### src/rtl/bit_serial_alu_seq.sv
// Sequencer for a 1-bit ALU cell. It walks two WIDTH-bit operands LSB-first through the cell
// and assembles the returned result and carry bits into WIDTH-bit vectors.
module bit_serial_alu_seq #(
    parameter int unsigned WIDTH = 8
) (
    input  logic             clk_i,
    input  logic             rst_i,
    input  logic             start_i,
    input  logic [1:0]       op_i,
    input  logic [WIDTH-1:0] a_i,
    input  logic [WIDTH-1:0] b_i,
    output logic             busy_o,
    output logic             done_o,
    output logic [WIDTH-1:0] result_o,
    output logic [WIDTH-1:0] cout_vec_o,
    output logic             zero_o,
    output logic             alu_in1_o,
    output logic             alu_in2_o,
    output logic [1:0]       alu_ctrl_o,
    input  logic             alu_out_i,
    input  logic             alu_cout_i
);

    localparam int unsigned    CntW    = (WIDTH > 1) ? $clog2(WIDTH) : 1;
    localparam logic [CntW-1:0] LastCnt = CntW'(WIDTH - 1);

    localparam logic [1:0] StIdle = 2'd0;
    localparam logic [1:0] StRun  = 2'd1;
    localparam logic [1:0] StDone = 2'd2;

    logic [1:0]       state_q, state_d;
    logic [WIDTH-1:0] a_sh_q, a_sh_d;
    logic [WIDTH-1:0] b_sh_q, b_sh_d;
    logic [1:0]       op_q, op_d;
    logic [CntW-1:0]  cnt_q, cnt_d;
    logic [WIDTH-1:0] result_q, result_d;
    logic [WIDTH-1:0] cout_q, cout_d;
    logic             zero_q, zero_d;
    logic [WIDTH-1:0] res_shift;
    logic [WIDTH-1:0] cout_shift;

    always_comb begin
        // New bits enter at the MSB so capture k ends up in bit k after WIDTH captures.
        res_shift  = (result_q >> 1) | (WIDTH'(alu_out_i) << (WIDTH - 1));
        cout_shift = (cout_q >> 1) | (WIDTH'(alu_cout_i) << (WIDTH - 1));

        state_d  = state_q;
        a_sh_d   = a_sh_q;
        b_sh_d   = b_sh_q;
        op_d     = op_q;
        cnt_d    = cnt_q;
        result_d = result_q;
        cout_d   = cout_q;
        zero_d   = zero_q;

        case (state_q)
            StIdle: begin
                if (start_i) begin
                    a_sh_d   = a_i;
                    b_sh_d   = b_i;
                    op_d     = op_i;
                    cnt_d    = '0;
                    result_d = '0;
                    cout_d   = '0;
                    zero_d   = 1'b0;
                    state_d  = StRun;
                end
            end
            StRun: begin
                result_d = res_shift;
                cout_d   = cout_shift;
                a_sh_d   = a_sh_q >> 1;
                b_sh_d   = b_sh_q >> 1;
                if (cnt_q == LastCnt) begin
                    zero_d  = (res_shift == '0);
                    state_d = StDone;
                end else begin
                    cnt_d = cnt_q + CntW'(1);
                end
            end
            StDone: state_d = StIdle;
            default: state_d = StIdle;
        endcase
    end

    always_ff @(posedge clk_i or posedge rst_i) begin
        if (rst_i) begin
            state_q  <= StIdle;
            a_sh_q   <= '0;
            b_sh_q   <= '0;
            op_q     <= 2'b00;
            cnt_q    <= '0;
            result_q <= '0;
            cout_q   <= '0;
            zero_q   <= 1'b0;
        end else begin
            state_q  <= state_d;
            a_sh_q   <= a_sh_d;
            b_sh_q   <= b_sh_d;
            op_q     <= op_d;
            cnt_q    <= cnt_d;
            result_q <= result_d;
            cout_q   <= cout_d;
            zero_q   <= zero_d;
        end
    end

    assign busy_o     = (state_q == StRun);
    assign done_o     = (state_q == StDone);
    assign result_o   = result_q;
    assign cout_vec_o = cout_q;
    assign zero_o     = zero_q;
    assign alu_in1_o  = busy_o & a_sh_q[0];
    assign alu_in2_o  = busy_o & b_sh_q[0];
    assign alu_ctrl_o = op_q;

endmodule

### config.mk
export PLATFORM = asap7
export DESIGN_NAME = bit_serial_alu_seq
export DESIGN_NICKNAME = d
export VERILOG_FILES = /design/src/rtl/bit_serial_alu_seq.sv
export SDC_FILE = /design/constraint.sdc
export NUM_CORES = 1
export LEC_CHECK = 0
export BUFFER_PORTS_ARGS = -buffer_cell BUFx2_ASAP7_75t_R
export CAP_MARGIN = 10
export CELL_PAD_IN_SITES_DETAIL_PLACEMENT = 0
export CELL_PAD_IN_SITES_GLOBAL_PLACEMENT = 1
export CORE_MARGIN = 0.75
export CORE_UTILIZATION = 30
export CORNER = BC
export DETAILED_ROUTE_END_ITERATION = 10
export HOLD_SLACK_MARGIN = 6.0
export PLACE_DENSITY = 0.65
export SLEW_MARGIN = 20
export SYNTH_ARGS = -nofsm -noshare
export SYNTH_HDL_FRONTEND = slang
export SYNTH_SLANG_ARGS = --single-unit
### constraint.sdc
# times in ps, capacitances in fF
create_clock -name clk_i -period 200 [get_ports clk_i]
set_input_delay 30 -clock clk_i [delete_from_list [all_inputs] [get_ports clk_i]]
set_output_delay 30 -clock clk_i [all_outputs]
set_load 0.5 [all_outputs]
# After elaboration in Yosys (flattened, before gate mapping)
# Index checks and enable logic that the tools add are counted.
[word_totals]
out_inout_bits = 23
input_bits = 23
ff_bits = 40
[classes]
reduce_logical = 8
bitwise = 4
addsub = 1
n_mux = 16
n_eq_ne = 6
[ops]
columns = ["operator", "count"]
rows = [
  ["8-bit one-hot mux with 2 select lines", 4],
  ["8-bit 2-to-1 mux", 3],
  ["7-bit by 8-bit bitwise OR with 8-bit output", 2],
  ["8-bit zero test", 1],
  ["3-bit 2-to-1 mux", 2],
  ["3-bit one-hot mux with 2 select lines", 1],
  ["2-bit AND reduction", 3],
  ["3-bit AND reduction", 2],
  ["2-bit 2-to-1 mux", 2],
  ["2-bit inequality test, second input constant", 2],
  ["2-bit one-hot mux with 2 select lines", 1],
  ["3-bit by 1-bit adder with 3-bit output, second input constant", 1],
  ["3-bit equality test, second input constant", 1],
  ["1-bit bitwise AND", 2],
  ["2-bit by 1-bit equality test with 1-bit output, second input constant", 1],
  ["2-bit equality test, second input constant", 1],
  ["2-bit zero test", 1],
  ["1-bit 2-to-1 mux", 2],
  ["2-bit by 1-bit inequality test with 1-bit output, second input constant", 1],
  ["1-bit one-hot mux with 2 select lines", 1],
  ["2-bit nonzero test", 1],
]

# Logic depth before layout (Yosys ltp)
# Gate-level depths: netlist of run 1.
[logic_depth]
word_depth = 4
ltp_mapped = 7

# Worst setup path after synthesis of run 1
# No wires, ideal clock.
[synth_path]
path_kind = "register to register"
startpoint = "register state_q[1]"
endpoint = "register a_sh_q[2]"
required_time_ps = 184.8
slack_ps = 40.4
arrival_ps = 144.4
path_stages_with_launch = 7
period_less_slack_ps = 159.6
cell_sequence = "DFFASRHQNx1 > BUFx3 > NAND2x2 > INVx6 > BUFx12f > OA211x2 > AOI21x1"
[synth_between]
elab_chain_cells = 3
word_cells_on_any_way = 6
cone_classes = "eq/ne (2); mux (1); reduce/logical (3)"
[synth_lines]
columns = ["item", "line", "text"]
rows = [
  ["from (decl)", "31", "logic [1:0] state_q, state_d;"],
  ["from (signal assigned)", "88", "state_q <= StIdle;"],
  ["from (signal assigned)", "97", "state_q <= state_d;"],
  ["2-bit by 1-bit equality test with 1-bit output *", "--", ""],
  ["net busy_o", "12", "output logic busy_o,"],
  ["2-bit nonzero test (no line)", "--", ""],
  ["2-bit AND reduction (no line)", "--", ""],
  ["to (signal assigned)", "98", "a_sh_q <= a_sh_d;"],
  ["to (decl)", "32", "logic [WIDTH-1:0] a_sh_q, a_sh_d;"],
]
# The timed path passes the listed nets; every way through them passes the cells marked *.
# A chain may end at the register's enable or synchronous reset.

# Final worst setup path of run 1
[layout_path]
startpoint = "register state_q[0]"
endpoint = "output port alu_in2_o"
[layout_between]
elab_chain_cells = 2
[layout_lines]
columns = ["item", "line", "text"]
rows = [
  ["2-bit by 1-bit equality test with 1-bit output", "108", "assign busy_o = (state_q == StRun);"],
  ["1-bit bitwise AND", "114", "assign alu_in2_o = busy_o & b_sh_q[0];"],
  ["to (decl)", "18", "output logic alu_in2_o,"],
]
# Every way passes these cells.

==> metrics.md, run 1 <==
| Metric | Value |
|---|---|
| Number of pins exceeding their max-slew limit in the final report | `0` |
| Nets | `300` |
| Floorplan die area | `123 µm²` |
| Via count of the first global-routing pass | `2022` |
| Cell count of the worst reg-to-reg path | `7` |
| Routed vias | `2055` |
| Wire length of the first global-routing pass | `954 µm` |
| Cell chain of the critical path | `BUFx6f -> INVx8 -> NAND2x2 -> NOR2x1 -> BUFx2` |
| Cell at the root of the clock tree | `BUFx2` |
| Result of the run | `finished clean` |
| Count of clock tree sinks | `40` |
| Vias per inst | `5.91` |
| Non-filler cells in the finished layout | `348` |
| Area of the mapped netlist | `27.7 µm²` |
| Fraction of registers with async set or reset after synthesis | `100%` |
| Leading cell types by total area after synthesis | `DFFASRHQNx1 55%, AO32x1 6.7%, OA211x2 6.7%` |
| Gr ovfl total | `0` |
| Final worst clock skew | `3.97 ps` |
| Total of buffers placed on input and output ports | `45` |
| Total Routing Usage GR | `6.01%` |
| Share of the synthesized area in the top cell type | `54.7%` |
| Average wire per standard cell | `1.62 µm` |
| Maximum vdd ir drop | `9.68 mV` |
| DRT M2 WL | `232 µm` |
| Number of violations of the max-capacitance limit | `0` |
| Hold Path Class | `in2reg` |
| Htree depth | `2` |
| M3 Wirelength | `259 µm` |
| Die outline height | `11.1 µm` |
| Worst R2R End | `a_sh_q[2]` |
| DRT Wirelength | `565 µm` |
| WS Path Type | `reg2out` |
| Final Setup Violations | `0` |
| DRC violation count after routing | `0` |
| Max Used Layer | `M5` |
| End point of the worst hold path | `a_sh_q[7]` |
| Setup repair after global routing missed its margin | `no` |
| Area grow syn2layout | `29.5%` |
| Worst Hold Slack | `11.0 ps` |
| Final hold violations | `0` |
| Last weighted congestion value of the routability-driven placer | `0.520` |
| Total power density per cell area | `42400 mW/mm²` |
| Standard-cell row count | `35` |
| Reg-to-reg startpoint | `state_q[0]` |
| Number of clock buffers inserted by TritonCTS | `5` |
| Final-layout setup total negative slack | `0 ps` |
| Post-route ant nets | `0` |
| Cell leakage power | `15.4 nW` |
| First-pass iteration count of the detailed router | `2` |
| Clock latency on the worst-skew pair | `40 ps` |
| Share of cells above drive strength 1 | `34.5%` |
| Placed standard-cell area | `34.3 µm²` |
| Cell at the slowest stage of the critical path | `DFFASRHQNx1` |
| Nature of the critical path startpoint | `flop` |
| Worst relative slew slack | `68.9%` |
| Clk pin slew, worst setup/hold paths | `30 ps` |
| Crit-path max FO | `19` |
| M4 wire length | `57 µm` |
| Kind of capture point of the worst setup path | `output pin` |
| YS warnings | `1` |
| Largest stage delay on the critical path | `46 ps` |
| Clock tree from TritonCTS | `built` |
| Detailed placer's ending HPWL | `387 µm` |
| Post-route minimum period | `192 ps` |
| Largest net degree at the start of global routing | `41` |
| Top-level port count | `46` |
| Number of cells in the design after placement | `331` |
| Worst Path Required | `170 ps` |
| Highest-count cells in the layout ignoring fill and taps | `54 x BUFx2, 40 x DFFASRHQNx1, 40 x TIEHIx1` |
| Depth of the worst hold-timing path | `3` |
| Post-route fraction of the period consumed by the critical path | `95.8%` |
| Antenna cells | `0` |
| Sequential area share after synthesis | `54.7%` |
| Reg2reg setup slack | `27 ps` |
| Synthesized area per cell | `0.153 µm²` |
| Highest Clock Rate | `5220 MHz` |
| Final non-filler cell area | `35.9 µm²` |
| Most frequent standard cell in the layout excluding fill and tap cells | `BUFx2` |
| Die width | `11.1 µm` |
| Total chip power | `1.52 mW` |
| Clock Path Buffers | `2` |
| Core area | `90.3 µm²` |
| Cell type contributing the most total cell area after synthesis | `DFFASRHQNx1` |
| Post-synthesis cell count | `181` |
| Hold Crit Start | `a_i[7]` |
| Synthesized flop and latch total | `40` |
| Number of distinct standard cells referenced by the synthesized netlist | `28` |
| Most used DFF post-synth | `DFFASRHQNx1` |
| Effective utilization at floorplan | `30.7%` |
| Least-Margin Pin Slew | `99.7 ps` |
| Data arrival time at the worst-slack endpoint | `162 ps` |
| Initial drt markers | `73` |
[synth_stat cells, drive strengths merged (2+ instances only)]
library cell  instances
OAI21                 2
AO21                  5
BUF                  11
DFFASRHQN            40
INV                  42
OA211                16
AO32                 16
AOI21                14
NOR2                  4
AO22                  2
OA21                  3
OR2                   2
OR3                  15
[cell type report]
class / count / area, µm²
clock inverter: 2 / 0.160
fill: 510 / 54.4
tap: 70 / 2.04
multi-input combinational: 87 / 9.39
tie: 40 / 1.75
sequential: 40 / 15.2
inverter: 42 / 2.03
timing repair buffer: 61 / 4.77
clock buffer: 6 / 0.598
[sequential cells by signal, indices dropped and copies added (netlist names)]
| register | count |
|---|---|
| alu_ctrl_o | 2 |
| cout_vec_o | 8 |
| a_sh_q | 8 |
| state_q | 2 |
| cnt_q | 3 |
| zero_o | 1 |
| b_sh_q | 8 |
| result_o | 8 |
[worst max path at each step]
stage / startpoint / end / slack [ps]
after global placement: state_q[0] / a_sh_q[4] / 32
final: state_q[0] / alu_in2_o / 8
after detailed placement: state_q[0] / b_sh_q[0] / 29
after CTS: state_q[1] / done_o / 1
after floorplan: state_q[1] / a_sh_q[2] / 40
after global routing: state_q[0] / alu_in1_o / 1
[metal layers]
layer  vias up  global-route usage (%)
M6           0                       0
M1         773                       -
M3         111                    10.8
M7           -                       0
M4          24                    2.76
M5           0                    1.57
M2        1147                    14.5
[worst max-delay path, delay by kind of cell (launching register included)]
family	cells	cell delay [ps]
DFF	1	46
and+or+nand+nor	2	32
buffers and inverters	3	41
[repair_timing]
| item | 4_1_cts | 5_1_grt |
|---|---|---|
| resized for setup | 1 | 0 |
| endpoints found under the hold margin | 4 | 0 |
| pin swaps | 1 | 0 |
| setup buffers | 2 | 3 |
| endpoints found under the setup margin | 4 | 2 |
| hold buffers | 4 | 0 |
[where the power goes]
group          total, mW  switching (mW)  leakage (nW)  internal (mW)
combinational      0.768           0.369          10.3          0.398
sequential         0.573          0.0942          4.48          0.479
clock              0.181           0.107         0.560         0.0742
total               1.52           0.570          15.4          0.951
[cell families (layout without fill, tap and decap cells)]
kind of cell           Yosys count  after routing  share of synthesized area (%)
AND/OR/NAND/NOR                 27             27                           8.94
flip-flops                      40             40                           54.7
buffers and inverters           53            111                           11.3
XOR/XNOR                         1              1                          0.579
AO/OA/AOI/OAI                   59             59                           24.4
other                            1             40                          0.158
[stage by stage]
stage | utilization (%) | setup WS [ps]
2_1_floorplan | - | 40.4
5_1_grt | 39.7 | 1.11
6_report | 39.7 | 8.38
3_5_place_dp | 38.0 | 28.6
3_3_place_gp | 38.0 | 31.6
4_1_cts | 39.5 | 1.15
(Power assumes the default switching activity.)
==> inputs of run 2 (changes only) <==
Settings changed: CELL_PAD_IN_SITES_DETAIL_PLACEMENT 0 to not set, CELL_PAD_IN_SITES_GLOBAL_PLACEMENT 1 to not set, PLACE_DENSITY 0.65 to not set.
==> metrics.md, run 2 (synthesized netlist as in run 1, its figures left out) <==
| Metric | Value |
|---|---|
| Result of the run | `finished clean` |
| Most frequent standard cell in the layout excluding fill and tap cells | `BUFx2` |
| Highest Clock Rate | `5210 MHz` |
| Initial drt markers | `38` |
| Final worst clock skew | `3.26 ps` |
| M4 wire length | `57 µm` |
| Detailed placer's ending HPWL | `363 µm` |
| Top-level port count | `46` |
| Cell at the root of the clock tree | `BUFx2` |
| Final-layout setup total negative slack | `0 ps` |
| Gate power share | `50.5%` |
| DRC violation count after routing | `0` |
| Clock network power share | `11.1%` |
| Maximum vdd ir drop | `8.46 mV` |
| Total of buffers placed on input and output ports | `45` |
| Least-Margin Pin Slew | `89.6 ps` |
| DRT M2 WL | `214 µm` |
| Start point of the critical path | `state_q[1]` |
| Clock tree from TritonCTS | `built` |
| Floorplan die area | `123 µm²` |
| Routed vias | `2024` |
| Count of clock tree sinks | `40` |
| Final Setup Violations | `0` |
| Switching power | `556 µW` |
| Number of pins exceeding their max-slew limit in the final report | `0` |
| Fraction of power consumed by sequential logic | `38.4%` |
| Cell leakage power | `15.0 nW` |
| Last weighted congestion value of the routability-driven placer | `0.517` |
| Wire length of the first global-routing pass | `857 µm` |
| Worst relative slew slack | `72.0%` |
| Largest net degree at the start of global routing | `41` |
| Crit-path max FO | `17` |
| Die width | `11.1 µm` |
| Total power density per cell area | `41900 mW/mm²` |
| Antenna cells | `0` |
| Hold Crit Start | `b_i[7]` |
| Reg-to-reg startpoint | `state_q[1]` |
| Share of the core filled with cells in the final layout | `39.4%` |
| Via count of the first global-routing pass | `1902` |
| Total Routing Usage GR | `5.41%` |
| Sw frac | `37.3%` |
| Area grow syn2layout | `28.2%` |
| Effective utilization at floorplan | `30.7%` |
| Core area | `90.3 µm²` |
| Clock latency on the worst-skew pair | `39 ps` |
| Kind of capture point of the worst setup path | `output pin` |
| Post-route minimum period | `192 ps` |
| Nets | `297` |
| Final hold violations | `0` |
| Post-cts resize count | `0` |
| Average wire per standard cell | `1.55 µm` |
| Pre-CTS setup slack | `25.2 ps` |
| Share of cells above drive strength 1 | `33.8%` |
| First-pass iteration count of the detailed router | `4` |
| Number of clock buffers inserted by TritonCTS | `5` |
| Worst Path Required | `170 ps` |
| Nature of the critical path startpoint | `flop` |
| Total internal power | `934 µW` |
| Data arrival time at the worst-slack endpoint | `162 ps` |
| Die outline height | `11.1 µm` |
| Setup repair after global routing missed its margin | `no` |
| Htree depth | `2` |
| Post-route fraction of the period consumed by the critical path | `95.9%` |
| Total chip power | `1.49 mW` |
| Clock Path Buffers | `2` |
| Vias per inst | `5.87` |
| Standard-cell row count | `35` |
| Post-route ant nets | `0` |
| Gr ovfl total | `0` |
| WS Path Type | `reg2out` |
| Setup slack of the critical path after layout | `8.17 ps` |
| Highest-count cells in the layout ignoring fill and taps | `55 x BUFx2, 40 x DFFASRHQNx1, 40 x TIEHIx1` |
| Number of violations of the max-capacitance limit | `0` |
| Hold Path Class | `in2reg` |
| DRT Wirelength | `536 µm` |
| Clk pin slew, worst setup/hold paths | `27 ps` |
| M3 Wirelength | `245 µm` |
[run 2: changes by cell type in the layout (fill, tap and decap cells not counted)]
| cell | previous run | this run |
|---|---|---|
| BUFx3 | 9 | 7 |
| BUFx12 | 1 | 0 |
| BUFx2 | 54 | 55 |
| BUFx4f | 1 | 0 |
| BUFx8 | 0 | 1 |
| INVx3 | 1 | 0 |
[run 2: worst max-delay path, stage by stage, from the launching register on]
cell and delay (ps):
DFFASRHQNx1 57, INVx2 28, AND2x2 24, BUFx2 13
[run 2: repair_timing]
item	4_1_cts	5_1_grt
cloned	0	0
setup buffers	3	2
setup endpoints to repair	4	1
hold buffers	4	0
pin swaps	1	1
hold endpoints to repair	4	0
[run 2: final cells by class]
type                       count  area [µm²]
fill                         504        54.8
sequential                    40        15.2
multi-input combinational     87        9.39
timing repair buffer          58        4.48
tap                           70        2.04
inverter                      42        2.03
tie                           40        1.75
clock buffer                   7       0.612
clock inverter                 1      0.0875
[run 2: routing by layer]
| metal | vias up | share of wire, % | GRT usage (%) |
|---|---|---|---|
| M4 | 27 | 11 | 2.76 |
| M7 | - | 0 | 0 |
| M6 | 0 | 0 | 0 |
| M2 | 1114 | 40 | 12.2 |
| M3 | 116 | 46 | 9.95 |
| M1 | 767 | - | - |
| M5 | 0 | 3.4 | 1.71 |
[run 2: final timing paths]
check / end / cells after the start / slack, ps
min in group asynchronous: b_sh_q[5] / 3 / 15
min reg2reg: a_sh_q[6] / 1 / 39
max reg2reg: cout_vec_o[2] / 4 / 27
max in group asynchronous: state_q[1] / 3 / 161
max: done_o / 3 / 8
min: b_sh_q[7] / 3 / 12
[run 2: metrics by stage]
step / std cells / area [µm²] / hold WS, ps
final: 345 / 35.5 / 11.7
after detailed placement: 328 / 34.1 / 39.0
after floorplan: 220 / 29.4 / 31.9
after global routing: 345 / 35.5 / 9.33
after global placement: 328 / 34.1 / 38.9
after CTS: 343 / 35.4 / 10.4
[run 2: power by group through the flow]
| stage | sequential (mW) | clock [mW] | combinational, mW |
|---|---|---|---|
| after floorplan | 0.571 | 0 | 0.621 |
| after global placement | 0.591 | 0 | 0.711 |
| after detailed placement | 0.593 | 0 | 0.712 |
| after CTS | 0.573 | 0.168 | 0.744 |
| after global routing | 0.581 | 0.177 | 0.792 |
| final | 0.572 | 0.165 | 0.753 |
==> inputs of run 3 (changes only) <==
Clock period 200 ps to 190 ps, I/O delays scaled along.
==> metrics.md, run 3 (synthesized netlist as in run 1, its figures left out) <==
| Metric | Value |
|---|---|
| Worst relative slew slack | `70.7%` |
| Number of clock buffers inserted by TritonCTS | `5` |
| Max Used Layer | `M5` |
| Initial drt markers | `42` |
| Final hold violations | `0` |
| Highest Clock Rate | `5400 MHz` |
| DRT Wirelength | `560 µm` |
| Floorplan die area | `123 µm²` |
| Setup repair after global routing missed its margin | `yes` |
| Clock latency on the worst-skew pair | `39 ps` |
| M4 wire length | `56 µm` |
| Final-layout setup total negative slack | `0 ps` |
| Number of cells in the design after placement | `328` |
| Post-route minimum period | `185 ps` |
| Wire length of the first global-routing pass | `912 µm` |
| Die outline height | `11.1 µm` |
| Total Routing Usage GR | `5.75%` |
| Least-Margin Pin Slew | `93.6 ps` |
| Antenna cells | `0` |
| Most frequent standard cell in the layout excluding fill and tap cells | `BUFx2` |
| Kind of capture point of the worst setup path | `output pin` |
| Crit-path max FO | `5` |
| Multi-input gate area in the final layout | `9.39 µm²` |
| Nets | `301` |
| Cell chain of the critical path | `NAND2x2 -> NOR2x1 -> BUFx3` |
| Clk pin slew, worst setup/hold paths | `27 ps` |
| Worst Path Required | `162 ps` |
| Total of buffers placed on input and output ports | `45` |
| DRT M2 WL | `217 µm` |
| Highest-count cells in the layout ignoring fill and taps | `54 x BUFx2, 40 x DFFASRHQNx1, 40 x TIEHIx1` |
| Gr ovfl total | `0` |
| Effective utilization at floorplan | `30.7%` |
| Count of clock tree sinks | `40` |
| Non-filler cells in the finished layout | `349` |
| WS Path Type | `reg2out` |
| Placed standard-cell area | `34.1 µm²` |
| Core area | `90.3 µm²` |
| Cell class contributing the biggest share of worst-path delay | `flip-flops` |
| Largest net degree at the start of global routing | `33` |
| Routed vias | `2099` |
| Average wire per standard cell | `1.60 µm` |
| Total chip power | `1.60 mW` |
| Cell leakage power | `15.5 nW` |
| Layout filler cell count | `495` |
| FF+latch area | `15.2 µm²` |
| M3 Wirelength | `268 µm` |
| Post-route ant nets | `0` |
| Last weighted congestion value of the routability-driven placer | `0.518` |
| Share of the core filled with cells in the final layout | `40.0%` |
| Top-level port count | `46` |
| Total power density per cell area | `44300 mW/mm²` |
| Hold Path Class | `in2reg` |
| Final non-filler cell area | `36.1 µm²` |
| Maximum vdd ir drop | `7.51 mV` |
| Via count of the first global-routing pass | `2021` |
| Number of violations of the max-capacitance limit | `0` |
| Clock tree from TritonCTS | `built` |
| Htree depth | `2` |
| Data arrival time at the worst-slack endpoint | `157 ps` |
| Sum of buffers and inverters on the critical path | `1` |
| Final Setup Violations | `0` |
| Nature of the critical path startpoint | `flop` |
| Result of the run | `finished clean` |
| Area grow syn2layout | `30.2%` |
| Final worst clock skew | `3.22 ps` |
| Die width | `11.1 µm` |
| Largest stage delay on the critical path | `62 ps` |
| Clock Path Buffers | `2` |
| Vias per inst | `6.01` |
| DRC violation count after routing | `0` |
| Detailed placer's ending HPWL | `378 µm` |
| Share of cells above drive strength 1 | `34.8%` |
| Standard-cell row count | `35` |
| Cell at the root of the clock tree | `BUFx2` |
| First-pass iteration count of the detailed router | `4` |
| Post-route fraction of the period consumed by the critical path | `97.5%` |
| Number of pins exceeding their max-slew limit in the final report | `0` |
| Cell at the slowest stage of the critical path | `DFFASRHQNx1` |
## run 3: cell types whose count changed in the layout (fill, tap and decap cells not counted)
cell / previous run / this run
INVx2: 1 / 0
BUFx3: 7 / 9
BUFx2: 55 / 54
BUFx6f: 2 / 5
INVx3: 0 / 1
## run 3: final timing paths
| kind | from | to | slack (ps) | cells past startpoint |
|---|---|---|---|---|
| setup / recovery | state_q[1] | alu_in2_o | 5 | 3 |
| hold / removal | b_i[7] | b_sh_q[7] | 10 | 3 |
| setup reg to reg | state_q[0] | a_sh_q[0] | 9 | 6 |
| hold reg to reg | a_sh_q[3] | a_sh_q[3] | 39 | 1 |
| max in group asynchronous | rst_i | a_sh_q[3] | 114 | 4 |
| min in group asynchronous | rst_i | cout_vec_o[0] | 16 | 3 |
## run 3: metrics by stage
stage	hold WS, ps	setup slack [ps]
2_1_floorplan	30.4	30.4
3_3_place_gp	38.8	14.6
3_5_place_dp	38.7	13.6
4_1_cts	9.05	0.943
5_1_grt	7.57	-2.80
6_report	10.5	4.67
## run 3: per-layer routing
layer,vias to the layer above,track usage [%]
M7,-,0
M3,147,11.2
M1,775,-
M2,1152,12.7
M6,0,0
M4,25,2.40
M5,0,1.81
## run 3: cell type report
type	count	area share, %
sequential	40	42.0
multi-input combinational	87	26.0
timing repair buffer	62	13.9
inverter	42	5.65
tap	70	5.65
tie	40	4.85
clock buffer	7	1.70
clock inverter	1	0.242
## run 3: worst reg2reg max path, delay by kind of cell, from the launching register on
kind	cells	stage delay, ps
compound gates	3	78
buf+inv	3	44
flops	1	46
## run 3: repair_timing
action,CTS,global route
pin swaps,1,0
setup endpoints to repair,4,4
resized for setup,1,4
hold endpoints to repair,18,0
setup buffers,6,2
hold buffers,5,0
## run 3: report_power, final
part           switching, mW  leakage [nW]  internal, mW
logic                  0.389          10.6         0.431
registers             0.0988          4.48         0.504
clock network          0.106         0.478        0.0694
total                  0.593          15.5          1.00
